## src/rtl/byte_serial_wide_adder_if.sv

```systemverilog
// byte_serial_wide_adder_if: operand/result handshake bundle for the byte-serial adder
interface byte_serial_wide_adder_if #(
  parameter int NUM_BYTES = 4
);
  localparam int W = 8 * NUM_BYTES;
  logic in_valid;
  logic in_ready;
  logic [W-1:0] in_a;
  logic [W-1:0] in_b;
  logic in_cin;
  logic in_sub;
  logic out_valid;
  logic out_ready;
  logic [W-1:0] out_sum;
  logic out_cout;
  logic busy;
  modport master (
    output in_valid, in_a, in_b, in_cin, in_sub, out_ready,
    input in_ready, out_valid, out_sum, out_cout, busy
  );
  modport slave (
    input in_valid, in_a, in_b, in_cin, in_sub, out_ready,
    output in_ready, out_valid, out_sum, out_cout, busy
  );
endinterface

```

## src/rtl/byte_serial_wide_adder.sv

```systemverilog
// byte_serial_wide_adder: wide add/subtract computed one byte per cycle, LSB first
module byte_serial_wide_adder #(
  parameter int NUM_BYTES = 4,
  parameter int IDX_W = 2
) (
  input logic clk,
  input logic rst,
  byte_serial_wide_adder_if.slave bus
);
  localparam int W = 8 * NUM_BYTES;
  typedef enum logic [1:0] {IDLE, ADD, DONE} state_t;
  state_t state;
  logic [W-1:0] a_q, b_q, res_q;
  logic carry_q, valid_q;
  logic [IDX_W-1:0] idx_q;
  logic [7:0] a_byte, b_byte, s_byte;
  logic [8:0] c_chain;
  logic last;
  assign last = idx_q == IDX_W'(NUM_BYTES - 1);
  // ripple the stored carry through the 8 full adders of the current byte slice
  always_comb begin
    a_byte = a_q[{idx_q, 3'b000} +: 8];
    b_byte = b_q[{idx_q, 3'b000} +: 8];
    c_chain = '0;
    s_byte = '0;
    c_chain[0] = carry_q;
    for (int i = 0; i < 8; i++) begin
      s_byte[i] = a_byte[i] ^ b_byte[i] ^ c_chain[i];
      c_chain[i+1] = (a_byte[i] & b_byte[i]) | (c_chain[i] & (a_byte[i] ^ b_byte[i]));
    end
  end
  // sequencer: latch operands, step through bytes, hold result until taken
  always_ff @(posedge clk or negedge rst)
    if (!rst) begin
      state <= IDLE;
      a_q <= '0;
      b_q <= '0;
      res_q <= '0;
      carry_q <= 1'b0;
      idx_q <= '0;
      valid_q <= 1'b0;
    end else
      case (state)
        IDLE:
          if (bus.in_valid) begin
            a_q <= bus.in_a;
            b_q <= bus.in_sub ? ~bus.in_b : bus.in_b;
            carry_q <= bus.in_sub | bus.in_cin;
            idx_q <= '0;
            state <= ADD;
          end
        ADD: begin
          res_q[{idx_q, 3'b000} +: 8] <= s_byte;
          carry_q <= c_chain[8];
          idx_q <= idx_q + 1'b1;
          if (last) begin
            state <= DONE;
            valid_q <= 1'b1;
          end
        end
        DONE:
          if (bus.out_ready) begin
            state <= IDLE;
            valid_q <= 1'b0;
          end
        default: state <= IDLE;
      endcase
  assign bus.in_ready = rst & (state == IDLE);
  assign bus.busy = state != IDLE;
  assign bus.out_valid = valid_q;
  assign bus.out_sum = res_q;
  assign bus.out_cout = carry_q;
endmodule

```

## src/flat_wrapper.sv

```systemverilog
// flat-port wrapper written by rule: the top's interface ports become plain ports
module byte_serial_wide_adder_flat 
#(
  parameter int NUM_BYTES = 4,
  parameter int IDX_W = 2
)
  (clk, rst, bus_in_valid, bus_in_a, bus_in_b, bus_in_cin, bus_in_sub, bus_out_ready, bus_in_ready, bus_out_valid, bus_out_sum, bus_out_cout, bus_busy);
  byte_serial_wide_adder_if #(.NUM_BYTES(NUM_BYTES)) bus_i ();
  input logic clk;
  input logic rst;
  input wire logic [$bits(bus_i.in_valid)-1:0] bus_in_valid;
  input wire logic [$bits(bus_i.in_a)-1:0] bus_in_a;
  input wire logic [$bits(bus_i.in_b)-1:0] bus_in_b;
  input wire logic [$bits(bus_i.in_cin)-1:0] bus_in_cin;
  input wire logic [$bits(bus_i.in_sub)-1:0] bus_in_sub;
  input wire logic [$bits(bus_i.out_ready)-1:0] bus_out_ready;
  output wire logic [$bits(bus_i.in_ready)-1:0] bus_in_ready;
  output wire logic [$bits(bus_i.out_valid)-1:0] bus_out_valid;
  output wire logic [$bits(bus_i.out_sum)-1:0] bus_out_sum;
  output wire logic [$bits(bus_i.out_cout)-1:0] bus_out_cout;
  output wire logic [$bits(bus_i.busy)-1:0] bus_busy;
  assign bus_i.in_valid = bus_in_valid;
  assign bus_i.in_a = bus_in_a;
  assign bus_i.in_b = bus_in_b;
  assign bus_i.in_cin = bus_in_cin;
  assign bus_i.in_sub = bus_in_sub;
  assign bus_i.out_ready = bus_out_ready;
  assign bus_in_ready = bus_i.in_ready;
  assign bus_out_valid = bus_i.out_valid;
  assign bus_out_sum = bus_i.out_sum;
  assign bus_out_cout = bus_i.out_cout;
  assign bus_busy = bus_i.busy;
  byte_serial_wide_adder #(.NUM_BYTES(NUM_BYTES), .IDX_W(IDX_W)) u_core (.clk(clk), .rst(rst), .bus(bus_i));
endmodule
```

## config.mk

```make
export PLATFORM = ihp-sg13g2
export DESIGN_NAME = byte_serial_wide_adder_flat
export DESIGN_NICKNAME = d
export VERILOG_FILES = /design/src/rtl/byte_serial_wide_adder_if.sv /design/src/rtl/byte_serial_wide_adder.sv /design/src/flat_wrapper.sv
export SDC_FILE = /design/constraint.sdc
export NUM_CORES = 1
export LEC_CHECK = 0
export BUFFER_PORTS_ARGS = -buffer_cell sg13g2_buf_2
export CAP_MARGIN = 10
export CORE_UTILIZATION = 54
export DETAILED_ROUTE_END_ITERATION = 8
export PLACE_DENSITY_LB_ADDON = 0.08
export SETUP_SLACK_MARGIN = 0.15
export SKIP_CTS_REPAIR_TIMING = 1
export SYNTH_ARGS = -nofsm -noshare
export SYNTH_HDL_FRONTEND = slang
export SYNTH_SLANG_ARGS = --single-unit
```

## constraint.sdc

```tcl
create_clock -name clk -period 1.9 [get_ports clk]
set_input_delay 0.095 -clock clk [delete_from_list [all_inputs] [get_ports clk]]
set_output_delay 0.095 -clock clk [all_outputs]
set_load 0.005 [all_outputs]
```

## ihp-sg13g2_excerpts/config.mk

```make
# From ihp-sg13g2/config.mk (excerpt)
# The design's config.mk overrides what is set with ?=.
export DONT_USE_CELLS += \
sg13g2_lgcp_1 \
sg13g2_sighold \
sg13g2_slgcp_1 \
sg13g2_dfrbp_2
export MIN_ROUTING_LAYER    ?= Metal2
export MAX_ROUTING_LAYER    ?= Metal5
```

## ihp-sg13g2_excerpts/tech.lef

```lef
# From ihp-sg13g2/lef/sg13g2_tech.lef (excerpt)
LAYER Metal1
  TYPE ROUTING ;
  DIRECTION HORIZONTAL ;
  PITCH 0.42 ;
  WIDTH 0.16 ;
END Metal1
LAYER Metal2
  TYPE ROUTING ;
  DIRECTION VERTICAL ;
  PITCH 0.48 ;
  WIDTH 0.20 ;
END Metal2
LAYER Metal3
  TYPE ROUTING ;
  DIRECTION HORIZONTAL ;
  PITCH 0.42 ;
  WIDTH 0.20 ;
END Metal3
LAYER Metal4
  TYPE ROUTING ;
  DIRECTION VERTICAL ;
  PITCH 0.48 ;
  WIDTH 0.20 ;
END Metal4
LAYER Metal5
  TYPE ROUTING ;
  DIRECTION HORIZONTAL ;
  PITCH 0.42 ;
  WIDTH 0.20 ;
END Metal5
# From ihp-sg13g2/lef/sg13g2_stdcell.lef (excerpt)
SITE CoreSite
  CLASS CORE ;
  SIZE 0.48 BY 3.78 ;
END CoreSite
```

## ihp-sg13g2_excerpts/setRC.tcl

```tcl
# From ihp-sg13g2/setRC.tcl (excerpt)
# Resistance in kohm and capacitance in pF, per um of wire. Final timing uses extracted values instead.
set_layer_rc -layer Metal2 -resistance 2.53519E-03 -capacitance 1.69121E-04
set_layer_rc -layer Metal3 -resistance 1.54329E-03 -capacitance 1.82832E-04
set_layer_rc -layer Metal4 -resistance 6.31424E-04 -capacitance 1.66454E-04
set_layer_rc -layer Metal5 -resistance 6.84051E-04 -capacitance 8.57431E-05
set_wire_rc -signal -resistance 2.07259E-03 -capacitance 1.73072E-04
set_wire_rc -clock -resistance 2.48603E-03 -capacitance 1.44812E-04
```

## ihp-sg13g2_excerpts/cells.lib

```liberty
/* Parts of the Liberty data used for synthesis and timing (excerpt, values as in the source). It
   holds, for a selection of cell families, the type with the most instances after synthesis (run
   1). It also covers part of the worst setup path after layout (run 1). Delay tables are given for
   some arcs of that path, cut to the rows and columns near its slews and loads. Of an arc's
   conditions, only those that set its delay on the path are kept. Further tables are examples, with
   their first few index points only. Other cells, attributes and tables are omitted. */
/* ihp-sg13g2/lib/sg13g2_stdcell_typ_1p20V_25C.lib */
library (sg13g2_stdcell_typ_1p20V_25C) {
  delay_model : table_lookup;
  capacitive_load_unit (1,pf);
  leakage_power_unit : "1pW";
  time_unit : "1ns";
  voltage_unit : "1V";
  nom_temperature : 25;
  nom_voltage : 1.2;
  operating_conditions (sg13g2_stdcell_typ_1p20V_25C) {
    process : 1;
    temperature : 25;
    voltage : 1.2;
  }
  power_lut_template (POWER_7x7ds1) {
    variable_1 : input_transition_time;
    variable_2 : total_output_net_capacitance;
  }
  lu_table_template (TIMING_DELAY_7x7ds1) {
    variable_1 : input_net_transition;
    variable_2 : total_output_net_capacitance;
  }
  power_lut_template (passive_POWER_7x1ds1) {
    variable_1 : input_transition_time;
  }
  cell (sg13g2_buf_2) {
    area : 9.072;
    pin (X) {
      direction : "output";
      function : "A";
      max_capacitance : 0.6;
      timing () {
        related_pin : "A";
        timing_sense : positive_unate;
        timing_type : combinational;
        cell_rise (TIMING_DELAY_7x7ds1) {
          index_1 ("0.0186, 0.0966");
          index_2 ("0.0468, 0.078");
          values ( \
            "0.126202, 0.169967", \
            "0.164723, 0.20844" \
          );
        }
      }
    }
    pin (A) {
      direction : "input";
      capacitance : 0.00261926;
    }
  }
  cell (sg13g2_dfrbpq_1) {
    area : 48.9888;
    cell_leakage_power : 510.516;
    pin (Q) {
      direction : "output";
      function : "IQ";
      max_capacitance : 0.3;
    }
    pin (CLK) {
      direction : "input";
      capacitance : 0.00276968;
      internal_power () {
        rise_power (passive_POWER_7x1ds1) {
          index_1 ("0.0186, 0.0966, 0.174");
          values ( \
            "0.0110468, 0.0106605, 0.0106869" \
          );
        }
      }
    }
    pin (D) {
      direction : "input";
      capacitance : 0.00141962;
    }
    pin (RESET_B) {
      direction : "input";
      capacitance : 0.00508666;
    }
    ff (IQ,IQN) {
      clear : "RESET_B'";
      clocked_on : "CLK";
      next_state : "D";
    }
  }
  cell (sg13g2_dfrbpq_2) {
    area : 50.8032;
    pin (Q) {
      direction : "output";
      function : "IQ";
      max_capacitance : 0.6;
      timing () {
        related_pin : "CLK";
        timing_sense : non_unate;
        timing_type : rising_edge;
        cell_rise (TIMING_DELAY_7x7ds1) {
          index_1 ("0.0186, 0.0966");
          index_2 ("0.001, 0.0468");
          values ( \
            "0.167479, 0.239245", \
            "0.205028, 0.276785" \
          );
        }
      }
    }
    pin (CLK) {
      direction : "input";
      capacitance : 0.00277906;
    }
    pin (D) {
      direction : "input";
      capacitance : 0.00142328;
    }
    pin (RESET_B) {
      direction : "input";
      capacitance : 0.00513072;
    }
    ff (IQ,IQN) {
      clear : "RESET_B'";
      clocked_on : "CLK";
      next_state : "D";
    }
  }
  cell (sg13g2_mux2_1) {
    area : 18.144;
    cell_leakage_power : 246.339;
    pin (X) {
      direction : "output";
      function : "(!S*A0)+(S*A1)";
      max_capacitance : 0.3;
      timing () {
        related_pin : "A0";
        timing_sense : positive_unate;
        timing_type : combinational;
        cell_rise (TIMING_DELAY_7x7ds1) {
          index_1 ("0.0966, 0.174, 0.3294");
          index_2 ("0.001, 0.0234");
          values ( \
            "0.112718, 0.182556", \
            "0.136505, 0.207222", \
            "0.170835, 0.242963" \
          );
        }
      }
      internal_power () {
        related_pin : "S";
        rise_power (POWER_7x7ds1) {
          index_1 ("0.0186, 0.0966");
          index_2 ("0.001, 0.0234");
          values ( \
            "0.00907677, 0.00945737", \
            "0.00898543, 0.00934673" \
          );
        }
      }
    }
    pin (A0) {
      direction : "input";
      capacitance : 0.00278055;
    }
    pin (A1) {
      direction : "input";
      capacitance : 0.00288461;
    }
    pin (S) {
      direction : "input";
      capacitance : 0.00505031;
    }
  }
  cell (sg13g2_nand2_1) {
    area : 7.2576;
    cell_leakage_power : 81.2456;
    pin (Y) {
      direction : "output";
      function : "!(A*B)";
      max_capacitance : 0.3;
    }
    pin (A) {
      direction : "input";
      capacitance : 0.00288593;
    }
    pin (B) {
      direction : "input";
      capacitance : 0.00297812;
    }
  }
  cell (sg13g2_nand4_1) {
    area : 10.8864;
    pin (Y) {
      direction : "output";
      function : "!(A*B*C*D)";
      max_capacitance : 0.3;
      timing () {
        related_pin : "A";
        timing_sense : negative_unate;
        timing_type : combinational;
        cell_fall (TIMING_DELAY_7x7ds1) {
          index_1 ("0.0186, 0.0966, 0.174");
          index_2 ("0.001, 0.0234");
          values ( \
            "0.0571422, 0.23621", \
            "0.0832838, 0.269501", \
            "0.101703, 0.302745" \
          );
        }
      }
    }
    pin (A) {
      direction : "input";
      capacitance : 0.00287103;
    }
    pin (B) {
      direction : "input";
      capacitance : 0.00301034;
    }
    pin (C) {
      direction : "input";
      capacitance : 0.00302907;
    }
    pin (D) {
      direction : "input";
      capacitance : 0.00299934;
    }
  }
  cell (sg13g2_nor2_1) {
    area : 7.2576;
    pin (Y) {
      direction : "output";
      function : "!(A+B)";
      max_capacitance : 0.3;
      timing () {
        related_pin : "A";
        timing_sense : negative_unate;
        timing_type : combinational;
        cell_fall (TIMING_DELAY_7x7ds1) {
          index_1 ("0.174, 0.3294");
          index_2 ("0.001, 0.0234, 0.039");
          values ( \
            "0.0665129, 0.158645, 0.202051", \
            "0.0866908, 0.21205, 0.267323" \
          );
        }
      }
    }
    pin (A) {
      direction : "input";
      capacitance : 0.00304068;
    }
    pin (B) {
      direction : "input";
      capacitance : 0.00291906;
    }
  }
  cell (sg13g2_o21ai_1) {
    area : 9.072;
    pin (Y) {
      direction : "output";
      function : "!((A1+A2)*B1)";
      max_capacitance : 0.3;
      timing () {
        related_pin : "B1";
        timing_sense : negative_unate;
        timing_type : combinational;
        when : "(!A1 * A2)";
        cell_rise (TIMING_DELAY_7x7ds1) {
          index_1 ("0.0186, 0.0966");
          index_2 ("0.001, 0.0234, 0.039");
          values ( \
            "0.0262113, 0.103863, 0.156151", \
            "0.049992, 0.147256, 0.200681" \
          );
        }
      }
    }
    pin (A1) {
      direction : "input";
      capacitance : 0.00337155;
    }
    pin (A2) {
      direction : "input";
      capacitance : 0.0033406;
    }
    pin (B1) {
      direction : "input";
      capacitance : 0.00320963;
    }
  }
  cell (sg13g2_xnor2_1) {
    area : 14.5152;
    cell_leakage_power : 194.767;
    pin (Y) {
      direction : "output";
      function : "!(A^B)";
      max_capacitance : 0.3;
      timing () {
        related_pin : "B";
        timing_sense : non_unate;
        timing_type : combinational;
        cell_rise (TIMING_DELAY_7x7ds1) {
          index_1 ("0.0186, 0.0966, 0.174");
          index_2 ("0.001, 0.0234, 0.039");
          values ( \
            "0.04714, 0.18021, 0.270233", \
            "0.0754391, 0.216223, 0.306536", \
            "0.0931871, 0.250497, 0.341779" \
          );
        }
      }
    }
    pin (A) {
      direction : "input";
      capacitance : 0.00562179;
    }
    pin (B) {
      direction : "input";
      capacitance : 0.00508831;
    }
  }
}
```

# Cells and area after synthesis (run 1), for the excerpt's cell types
# synth_cell_usage
cell_type,count,total_area_um2
dfrbpq_1,102,4996.9
mux2_1,60,1088.6
nand2_1,45,326.6
xnor2_1,44,638.7
o21ai_1,41,372.0
nor2_1,19,137.9
nand4_1,1,10.9
other types (25),127,1828.7
total,439,9400.1

# Slew, load and delay along the final worst setup path (run 1)
# With extracted wires. A load is pins plus wire; the timer also models wire resistance, so a delay can differ from the table's value at that load.
# layout_launch
path_type,register to register
launch_clock_arrival_ns,0.3324
# layout_path_arcs
cell_type,arc,edges,input_wire_delay_ns,input_transition_ns,fanout,load_cap_pF,arc_delay_ns,out_arrival_ns
dfrbpq_2,CLK to Q,rise to rise,0.0000,0.0376,3,0.0185,0.2039,0.5362
buf_1,A to X,rise to rise,0.0002,0.0500,1,0.0065,0.0793,0.6157
buf_2,A to X,rise to rise,0.0001,0.0364,7,0.0505,0.1398,0.7556
mux4_1,S0 to X,rise to fall,0.0004,0.1094,5,0.0261,0.3261,1.0820
xnor2_1,B to Y,fall to rise,0.0007,0.1061,5,0.0195,0.1956,1.2783
nor2_1,A to Y,rise to fall,0.0002,0.1924,1,0.0048,0.0853,1.3638
o21ai_1,B1 to Y,fall to rise,0.0000,0.0558,1,0.0040,0.0494,1.4132
nand4_1,A to Y,rise to fall,0.0000,0.0824,1,0.0092,0.1462,1.5594
nor3_2,A to Y,fall to rise,0.0002,0.1376,4,0.0155,0.1694,1.7290
mux2_1,A0 to X,rise to rise,0.0002,0.1327,1,0.0032,0.1306,1.8597
# layout_path_end
arrival_time_ns,1.8597
required_time_ns,2.1216
slack_ns,0.2618

==> results of run 1 <==
## how the worst max path moves through the flow
stage | depth (start not counted) | slack, ns | to | startpoint
6_report | 9 | 0.26 | u_core.bus.out_sum[14]$_DFFE_PN0P_ | u_core.idx_q[0]$_DFFE_PN0P_
5_1_grt | 11 | 0.16 | u_core.bus.out_sum[23]$_DFFE_PN0P_ | u_core.idx_q[1]$_DFFE_PN0P_
4_1_cts | 10 | 0.03 | u_core.bus.out_sum[23]$_DFFE_PN0P_ | u_core.idx_q[1]$_DFFE_PN0P_
3_5_place_dp | 10 | 0.04 | u_core.bus.out_cout$_DFFE_PN0P_ | u_core.idx_q[1]$_DFFE_PN0P_
3_3_place_gp | 10 | 0.17 | u_core.bus.out_sum[23]$_DFFE_PN0P_ | u_core.idx_q[1]$_DFFE_PN0P_
2_1_floorplan | 8 | 0.44 | u_core.bus.out_sum[13]$_DFFE_PN0P_ | u_core.idx_q[0]$_DFFE_PN0P_
## state kept, by name, summed over array words and instances (netlist names)
register	count
u_core.bus.out_valid	1
u_core.b_q	32
u_core.state	2
u_core.bus.out_sum	32
u_core.idx_q	2
u_core.bus.out_cout	1
u_core.a_q	32
## cell usage after synthesis
master    number  area (µm²)
nand2_2        1       10.89
nand3b_1       5       63.50
a21o_1         6       76.20
and2_2         1       10.89
and3_1         1       12.70
a22oi_1        7       75.94
a21oi_2        2       29.03
buf_4          3       43.55
buf_8          2       47.17
buf_1         22       159.7
nand2b_1       5       45.36
a221oi_1       2       29.03
a21oi_1        3       27.22
nor3_1         7       63.50
o21ai_1       41       372.0
nor2_2         1       10.89
mux4_1        16       609.6
xor2_1         3       43.55
nor3_2         2       32.66
nand4_1        1       10.89
buf_16         3       136.1
or2_2          3       32.66
or2_1          7       63.50
nor2_1        19       137.9
dfrbpq_1     102        4997
inv_1          6       32.66
nor2b_1        2       18.14
mux2_1        60        1089
nand2_1       45       326.6
and2_1         2       18.14
xnor2_1       44       638.7
nand3_1       15       136.1
## kinds of logic after synthesis
| kind of cell | Yosys count | share of synthesized area [%] |
|---|---|---|
| AND/OR/NAND/NOR | 117 | 10.58 |
| flip-flops | 102 | 53.16 |
| multiplexers | 76 | 18.07 |
| AO/OA/AOI/OAI | 61 | 6.483 |
| XOR/XNOR | 47 | 7.257 |
| buffers and inverters | 36 | 4.459 |
## metal layers
layer | part of all wire (%) | track usage (%) | vias up
Metal3 | 43 | 13.29 | 53
Metal5 | 0 | 0 | -
Metal2 | 56 | 20.61 | 1832
Metal1 | - | - | 2106
Metal4 | 1.3 | 0 | 0
## metrics by stage
step / worst slack [ns] / instance area [µm²] / hold WS [ns] / cells / util [%]
floorplan: 0.4366 / 9400 / 0.1920 / 439 / -
global placement: 0.1657 / 10420 / 0.2749 / 572 / 61.67
detailed placement: 0.04386 / 10420 / 0.2786 / 572 / 61.67
CTS: 0.03123 / 10870 / -0.06920 / 599 / 64.31
global route: 0.1598 / 12060 / -0.00005645 / 681 / 71.37
finish: 0.2618 / 12060 / -0.004341 / 681 / 71.37
## cell type report
cell class / count / area share (%)
clock inverter: 10 / 0.4512
clock buffer: 17 / 3.249
inverter: 6 / 0.2707
multi-input combinational: 301 / 33.03
sequential: 102 / 41.45
timing repair buffer: 245 / 21.55
## tightest hold or removal path: stages
cell     delay [ns]
buf_2          0.06
xnor2_1        0.09
o21ai_1        0.05
==> run_results.csv, run 1 <==
group,metric,value,unit
status,status,"finished, violations left",
status,violations,"negative hold slack, max-fanout violations",
route,wl,17990,µm
finish,multi_input_area,3984,µm²
critical_path,critPathLaunchType,"register",
sta,timing.hold.ws,-0.004341,ns
hold_path,min_path_cells,3,
sta,maxSlewViolCount,0,
grt,grt_pass1_wl,26250,µm
route,vias,3991,
floorplan,rows,34,
route,drtAntennaViolNets,0,
sta,setup_violations,0,
grt,grt_pass1_vias,3904,
finish,drive_gt1_share,21.29,%
hold_path,hold_end,"u_core.b_q[30]$_DFFE_PN0P_",
grt,overflow,0,
clock_tree,clock_latency,0.34,ns
critical_path,cp.arrival,1.86,ns
finish,nets,743,
grt,grt_start_max_net_pins,17,
finish,diodes,0,
route,vias_per_cell,5.860,
critical_path,crit_chain,"buf_1, buf_2, mux4_1, xnor2_1, nor2_1, o21ai_1, nand4_1, nor3_2, mux2_1",
critical_path,reg2regPathDepth,9,
critical_path,worstReg2RegEnd,"u_core.bus.out_sum[14]$_DFFE_PN0P_",
route,wl_metal4,232,µm
sta,finalHoldViolCount,2,
critical_path,crit_buf_inv,2,
placed_design,portBuffers,105,
critical_path,r2r_slack,0.26,ns
synth,synthDistinctLibCells,32,
sta,tightestPinTransition,0.2796,ns
floorplan,die_y,166.9,µm
placed_design,gp_congestion,0.5181,
floorplan,nWellTaps,0,
synth,avgSynthCellArea,21.41,µm²
critical_path,cp_top_family,"multiplexers",
clock_tree,cts_tree,"done",
floorplan,die_area,27870,µm²
route,routedWlPerCell,26.42,µm
critical_path,endpoint_kind,"register",
route,metal3_length,7724,µm
finish,regArea,5000,µm²
clock_tree,cts_buffers,17,
critical_path,worst_ep_required_time,2.12,ns
sta,finalCriticalPeriod,1.638,ns
finish,fillCellCount,726,
route,drt-initial-drc-count,263,
sta,post-route-period-util,86.22,%
finish,final_common_cell,"buf_2",
sta,finalSetupTns,0,ns
floorplan,die_w,166.9,µm
sta,rsz0062_at_grt,"no",
hold_path,hp-start,"bus_in_b[30]",
sta,drv_fanout,1,
critical_path,cpPeakStageDelay,0.33,ns
clock_tree,htree_levels,4,
sta,skew,0.005958,ns
flow_run,maxCapViolCount,0,
synth,synth-seq-cells,102,
placed_design,hpwl,13490,µm
hold_path,hold_path_class,"primary input to register",
synth,syn-num-nets,509,
floorplan,floorplan.initialDensity,55.61,%
clock_tree,cts_buffer_depth,2,
clock_tree,root_buffer,"buf_4",
synth,synth_area,9400,µm²
sta,slew-limit-headroom,88.85,%
route,dr.pass1.iters,4,
synth,ys_seq_area_share,53.16,%
route,drc_errors,0,
finish,final_cell_mix,"112 x buf_2, 100 x dfrbpq_1, 65 x buf_1, 64 x dlygate4sd3_1, 60 x mux2_1",
grt,antenna_found_initial,0,
clock_tree,clk_transition_reported_paths,0.04,ns
floorplan,core-area,16900,µm²
critical_path,cpMaxStageDelayCell,"mux4_1",
sta,fmax,610.4,MHz
critical_path,cp_max_fo,7,
finish,area_growth_syn_to_layout,28.33,%
critical_path,worstReg2RegStart,"u_core.idx_q[0]$_DFFE_PN0P_",
critical_path,critical_path_class,"register to register",
synth,syn_inst,439,
floorplan,ios,106,
synth,yosysWarnings,1,
route,wl_metal2,10030,µm
grt,grt_use_total,8.265,%
clock_tree,clock-sinks,102,
Power of run 1 is not shown: default switching activity piles up to over one toggle a cycle in this logic, so the estimate is an artifact.
==> run 2: changes to the inputs <==
Settings changed: SETUP_SLACK_MARGIN 0.15 to 0.5.
==> run 2 against run 1 <==
The flow finishes with violations (max-fanout violations). Non-clock buffer count is 14 higher. Routed wire length is 3.5% higher. Sequential share of layout area decreased by 0.60 points. Clock-buffer cell count increased by 5. Clock skew grew 0.0039 ns. Global-route usage is essentially flat. Die area unchanged. Fmax fell by 3.8%. Sequential cell count stayed put.
==> run_results.csv, run 2 (same netlist as run 1, synthesis figures left out) <==
group,metric,value,unit
sta,tightestPinTransition,0.2617,ns
grt,antenna_found_initial,0,
placed_design,gp_congestion,0.5065,
sta,post-route-period-util,89.60,%
finish,final_cell_mix,"118 x buf_2, 100 x dfrbpq_1, 77 x buf_1, 65 x dlygate4sd3_1, 60 x mux2_1",
route,drt-initial-drc-count,233,
finish,drive_gt1_share,22.29,%
floorplan,die_area,27870,µm²
route,vias,4124,
sta,slew-limit-headroom,89.56,%
placed_design,place_ws,0.1580,ns
sta,setup_slack,0.1976,ns
floorplan,rows,34,
clock_tree,cts_buffer_depth,2,
placed_design,portBuffers,105,
grt,grt_pass1_wl,26340,µm
grt,overflow,0,
status,violations,"max-fanout violations",
grt,grt_pass1_vias,4002,
floorplan,die_y,166.9,µm
route,drtAntennaViolNets,0,
route,drc_errors,0,
sta,skew,0.009864,ns
sta,fmax,587.4,MHz
sta,rsz0062_at_grt,"yes",
hold_path,hold_path_class,"primary input to register",
route,metal3_length,7772,µm
finish,nets,757,
clock_tree,clock_latency,0.34,ns
finish,area_growth_syn_to_layout,30.21,%
finish,diodes,0,
route,wl_metal2,10430,µm
critical_path,r2r_slack,0.20,ns
route,vias_per_cell,5.891,
status,status,"finished, violations left",
floorplan,core-area,16900,µm²
clock_tree,clock-sinks,102,
placed_design,hpwl,13570,µm
clock_tree,cts_buffers,17,
clock_tree,clk_transition_reported_paths,0.04,ns
critical_path,critPathLaunchType,"register",
critical_path,critical_path_class,"register to register",
floorplan,ios,106,
grt,grt_start_max_net_pins,17,
clock_tree,htree_levels,4,
critical_path,endpoint_kind,"register",
flow_run,maxCapViolCount,0,
floorplan,die_w,166.9,µm
sta,finalHoldViolCount,0,
sta,maxSlewViolCount,0,
critical_path,cp.arrival,1.93,ns
route,dr.pass1.iters,5,
route,wl_metal4,418,µm
critical_path,cp_max_fo,8,
sta,setup_violations,0,
critical_path,worst_ep_required_time,2.12,ns
grt,grt_use_total,8.301,%
route,routedWlPerCell,26.60,µm
clock_tree,cts_tree,"done",
sta,finalSetupTns,0,ns
finish,fillCellCount,709,
sta,drv_fanout,1,
floorplan,floorplan.initialDensity,55.61,%
floorplan,nWellTaps,0,
clock_tree,root_buffer,"buf_4",
route,wl,18620,µm
finish,final_common_cell,"buf_2",
sta,finalCriticalPeriod,1.702,ns
-- run 2: cell count changes in the layout (fill, tap and decap cells not counted) --
cell	previous run	this run
nor2_1	19	16
dlygate4sd3_1	64	65
nand2_2	1	3
buf_2	112	118
buf_1	65	77
nor2_2	1	4
nand2_1	45	43
-- run 2: worst paths after layout --
check | cells past startpoint | start | endpoint
min in group asynchronous | 2 | rst | u_core.b_q[3]$_DFFE_PN0P_
max reg2reg | 12 | u_core.idx_q[0]$_DFFE_PN0P_ | u_core.bus.out_sum[7]$_DFFE_PN0P_
max in group asynchronous | 5 | rst | u_core.a_q[28]$_DFFE_PN0P_
min reg2reg | 2 | u_core.b_q[24]$_DFFE_PN0P_ | u_core.b_q[24]$_DFFE_PN0P_
min | 3 | bus_in_b[0] | u_core.b_q[0]$_DFFE_PN0P_
max | 12 | u_core.idx_q[0]$_DFFE_PN0P_ | u_core.bus.out_sum[7]$_DFFE_PN0P_
-- run 2: area by class of cell --
class | instances | area (µm²) | area share, %
clock buffers | 22 | 428.2 | 3.498
clock inverters | 10 | 54.43 | 0.4447
inverters | 6 | 32.66 | 0.2668
multi-input cells | 301 | 4003 | 32.70
flip-flops and latches | 102 | 5000 | 40.85
repair buffers | 259 | 2722 | 22.24
-- run 2: critical path: stages (launching register included) --
cell and delay [ns]:
dfrbpq_2 0.22, buf_1 0.09, buf_2 0.15, mux4_1 0.28, buf_2 0.11, and2_1 0.09
inv_1 0.05, nand2_1 0.08, nor2_1 0.10, o21ai_1 0.11, buf_2 0.14, a21o_1 0.12
nand3_1 0.04
-- run 2: through the flow --
| step | instances | instance area [µm²] | util [%] | hold WS (ns) |
|---|---|---|---|---|
| 2_1_floorplan | 439 | 9404 | - | 0.1920 |
| 3_3_place_gp | 572 | 10420 | 61.66 | 0.2718 |
| 3_5_place_dp | 572 | 10420 | 61.66 | 0.2778 |
| 4_1_cts | 604 | 10900 | 64.51 | -0.07293 |
| 5_1_grt | 700 | 12240 | 72.41 | 0.0002791 |
| 6_report | 700 | 12240 | 72.41 | 0.02198 |
-- run 2: routing by layer --
layer   up-vias  part of all wire (%)  track usage, %
Metal1     2132                     -               -
Metal2     1912                    56           20.99
Metal3       80                    42           13.10
Metal4        0                   2.2         0.03272
Metal5        -                     0               0
Power of run 2 is left out for the same reason.
==> run 3: changes to the inputs <==
Settings changed: BUFFER_PORTS_ARGS -buffer_cell sg13g2_buf_2 to unset, CORE_MARGIN set to 25, DONT_BUFFER_PORTS set to 1, TNS_END_PERCENT set to 10.
==> run 3 against run 2 <==
The run ends with negative hold slack, max-fanout violations unresolved. Register-to-register slack gained 0.07 ns. Routed wire length shrank 0.88%. Final area shrank 4.5%. Hold slack lost 0.16 ns. Fmax grew 4.1%.
==> run_results.csv, run 3 (same netlist as run 1, synthesis figures left out) <==
group,metric,value,unit
finish,area_growth_syn_to_layout,24.40,%
sta,skew,0.003832,ns
placed_design,portBuffers,0,
route,drc_errors,0,
critical_path,worst_ep_required_time,2.13,ns
placed_design,hpwl,12850,µm
placed_design,gp_congestion,0.5199,
clock_tree,clock_latency,0.34,ns
grt,overflow,0,
clock_tree,root_buffer,"buf_4",
floorplan,die_y,181.9,µm
floorplan,ios,106,
hold_path,hold_path_class,"primary input to asynchronous set/reset pin",
sta,setup_violations,0,
critical_path,endpoint_kind,"register",
clock_tree,cts_buffer_depth,2,
route,dr.pass1.iters,4,
floorplan,core-area,16840,µm²
grt,grt_use_total,6.907,%
route,drt-initial-drc-count,229,
grt,grt_start_max_net_pins,104,
flow_run,maxCapViolCount,0,
placed_design,place_ws,0.1617,ns
finish,nets,661,
critical_path,cpPeakStageDelay,0.28,ns
sta,fmax,611.3,MHz
finish,fin_area,11690,µm²
critical_path,cpMaxStageDelayCell,"mux4_1",
finish,post-route-util,69.44,%
finish,fillCellCount,708,
sta,finalHoldViolCount,102,
finish,regArea,5000,µm²
floorplan,floorplan.initialDensity,55.82,%
finish,final_common_cell,"dfrbpq_1",
finish,final_cell_mix,"100 x dfrbpq_1, 98 x dlygate4sd3_1, 62 x buf_1, 60 x mux2_1, 45 x nand2_1",
sta,tightestPinTransition,0.3032,ns
floorplan,die_area,33100,µm²
sta,post-route-period-util,86.10,%
route,routedWlPerCell,30.56,µm
clock_tree,clock-sinks,102,
route,vias_per_cell,6.197,
placed_design,place_area,9321,µm²
sta,slew-limit-headroom,87.91,%
floorplan,die_w,181.9,µm
finish,drive_gt1_share,6.291,%
finish,multi_input_area,3988,µm²
clock_tree,htree_levels,4,
critical_path,critPathLaunchType,"register",
grt,grt_pass1_vias,3463,
critical_path,cp.arrival,1.86,ns
critical_path,crit_chain,"buf_16, mux4_1, or2_2, a221oi_1, nand3b_1, buf_2, a21oi_2, xnor2_1, buf_2, mux2_1",
sta,maxSlewViolCount,0,
clock_tree,clk_transition_reported_paths,0.04,ns
sta,timing.hold.ws,-0.1429,ns
clock_tree,cts_buffers,17,
floorplan,nWellTaps,0,
sta,finalSetupTns,0,ns
finish,diodes,0,
status,status,"finished, violations left",
critical_path,critical_path_class,"register to register",
critical_path,cp_common_cell,"buf_2",
floorplan,rows,34,
route,vias,3743,
sta,setup_slack,0.2642,ns
sta,drv_fanout,1,
grt,antenna_found_initial,0,
route,wl,18460,µm
route,drtAntennaViolNets,0,
sta,finalCriticalPeriod,1.636,ns
critical_path,cp_max_fo,8,
clock_tree,cts_tree,"done",
grt,grt_pass1_wl,25400,µm
sta,rsz0062_at_grt,"yes",
status,violations,"negative hold slack, max-fanout violations",
run 3: cell count changes in the layout (fill, tap and decap cells not counted):
cell / delta
buf_2: -116
dlygate4sd3_1: +33
buf_1: -15
buf_16: +2
nand2_1: +2
nand2_2: -2
nor2_1: +2
nor2_2: -2
run 3: final cells by class:
cell class,instances,share of cell area [%]
flip-flops and latches,102,42.76
multi-input cells,301,34.10
repair buffers,163,18.73
clock buffers,22,3.662
clock inverters,10,0.4655
inverters,6,0.2793
run 3: critical path: cells and delay by family (launching register included):
family          cells  cell delay, ns
mux                 2            0.40
buf+inv             3            0.29
simple gates        2            0.29
flops               1            0.23
compound gates      2            0.22
xor+xnor            1            0.10
run 3: path summary, 6_finish.rpt:
check	to	from	slack, ns	cells after the start
worst min register to register	u_core.b_q[9]$_DFFE_PN0P_	u_core.b_q[9]$_DFFE_PN0P_	0.28	2
worst max register to register	u_core.bus.out_sum[29]$_DFFE_PN0P_	u_core.idx_q[0]$_DFFE_PN0P_	0.26	10
worst max-delay path	u_core.bus.out_sum[29]$_DFFE_PN0P_	u_core.idx_q[0]$_DFFE_PN0P_	0.26	10
max in group asynchronous	u_core.b_q[22]$_DFFE_PN0P_	rst	1.97	0
min in group clk	u_core.bus.out_cout$_DFFE_PN0P_	bus_in_valid	0.11	6
worst min-delay path	u_core.a_q[18]$_DFFE_PN0P_	rst	-0.14	0
run 3: metrics by stage:
stage                     std cells  hold WS, ns
after global routing            604      -0.1487
after detailed placement        447       0.2275
final                           604      -0.1429
after CTS                       479      -0.1409
after floorplan                 439       0.1920
after global placement          447       0.2274
run 3: routing by layer:
metal / wire, µm / GRT usage [%]
Metal2: 9988 / 16.83
Metal3: 7890 / 11.38
Metal4: 579 / 0
Metal5: 0 / 0
Power of run 3 is left out for the same reason.
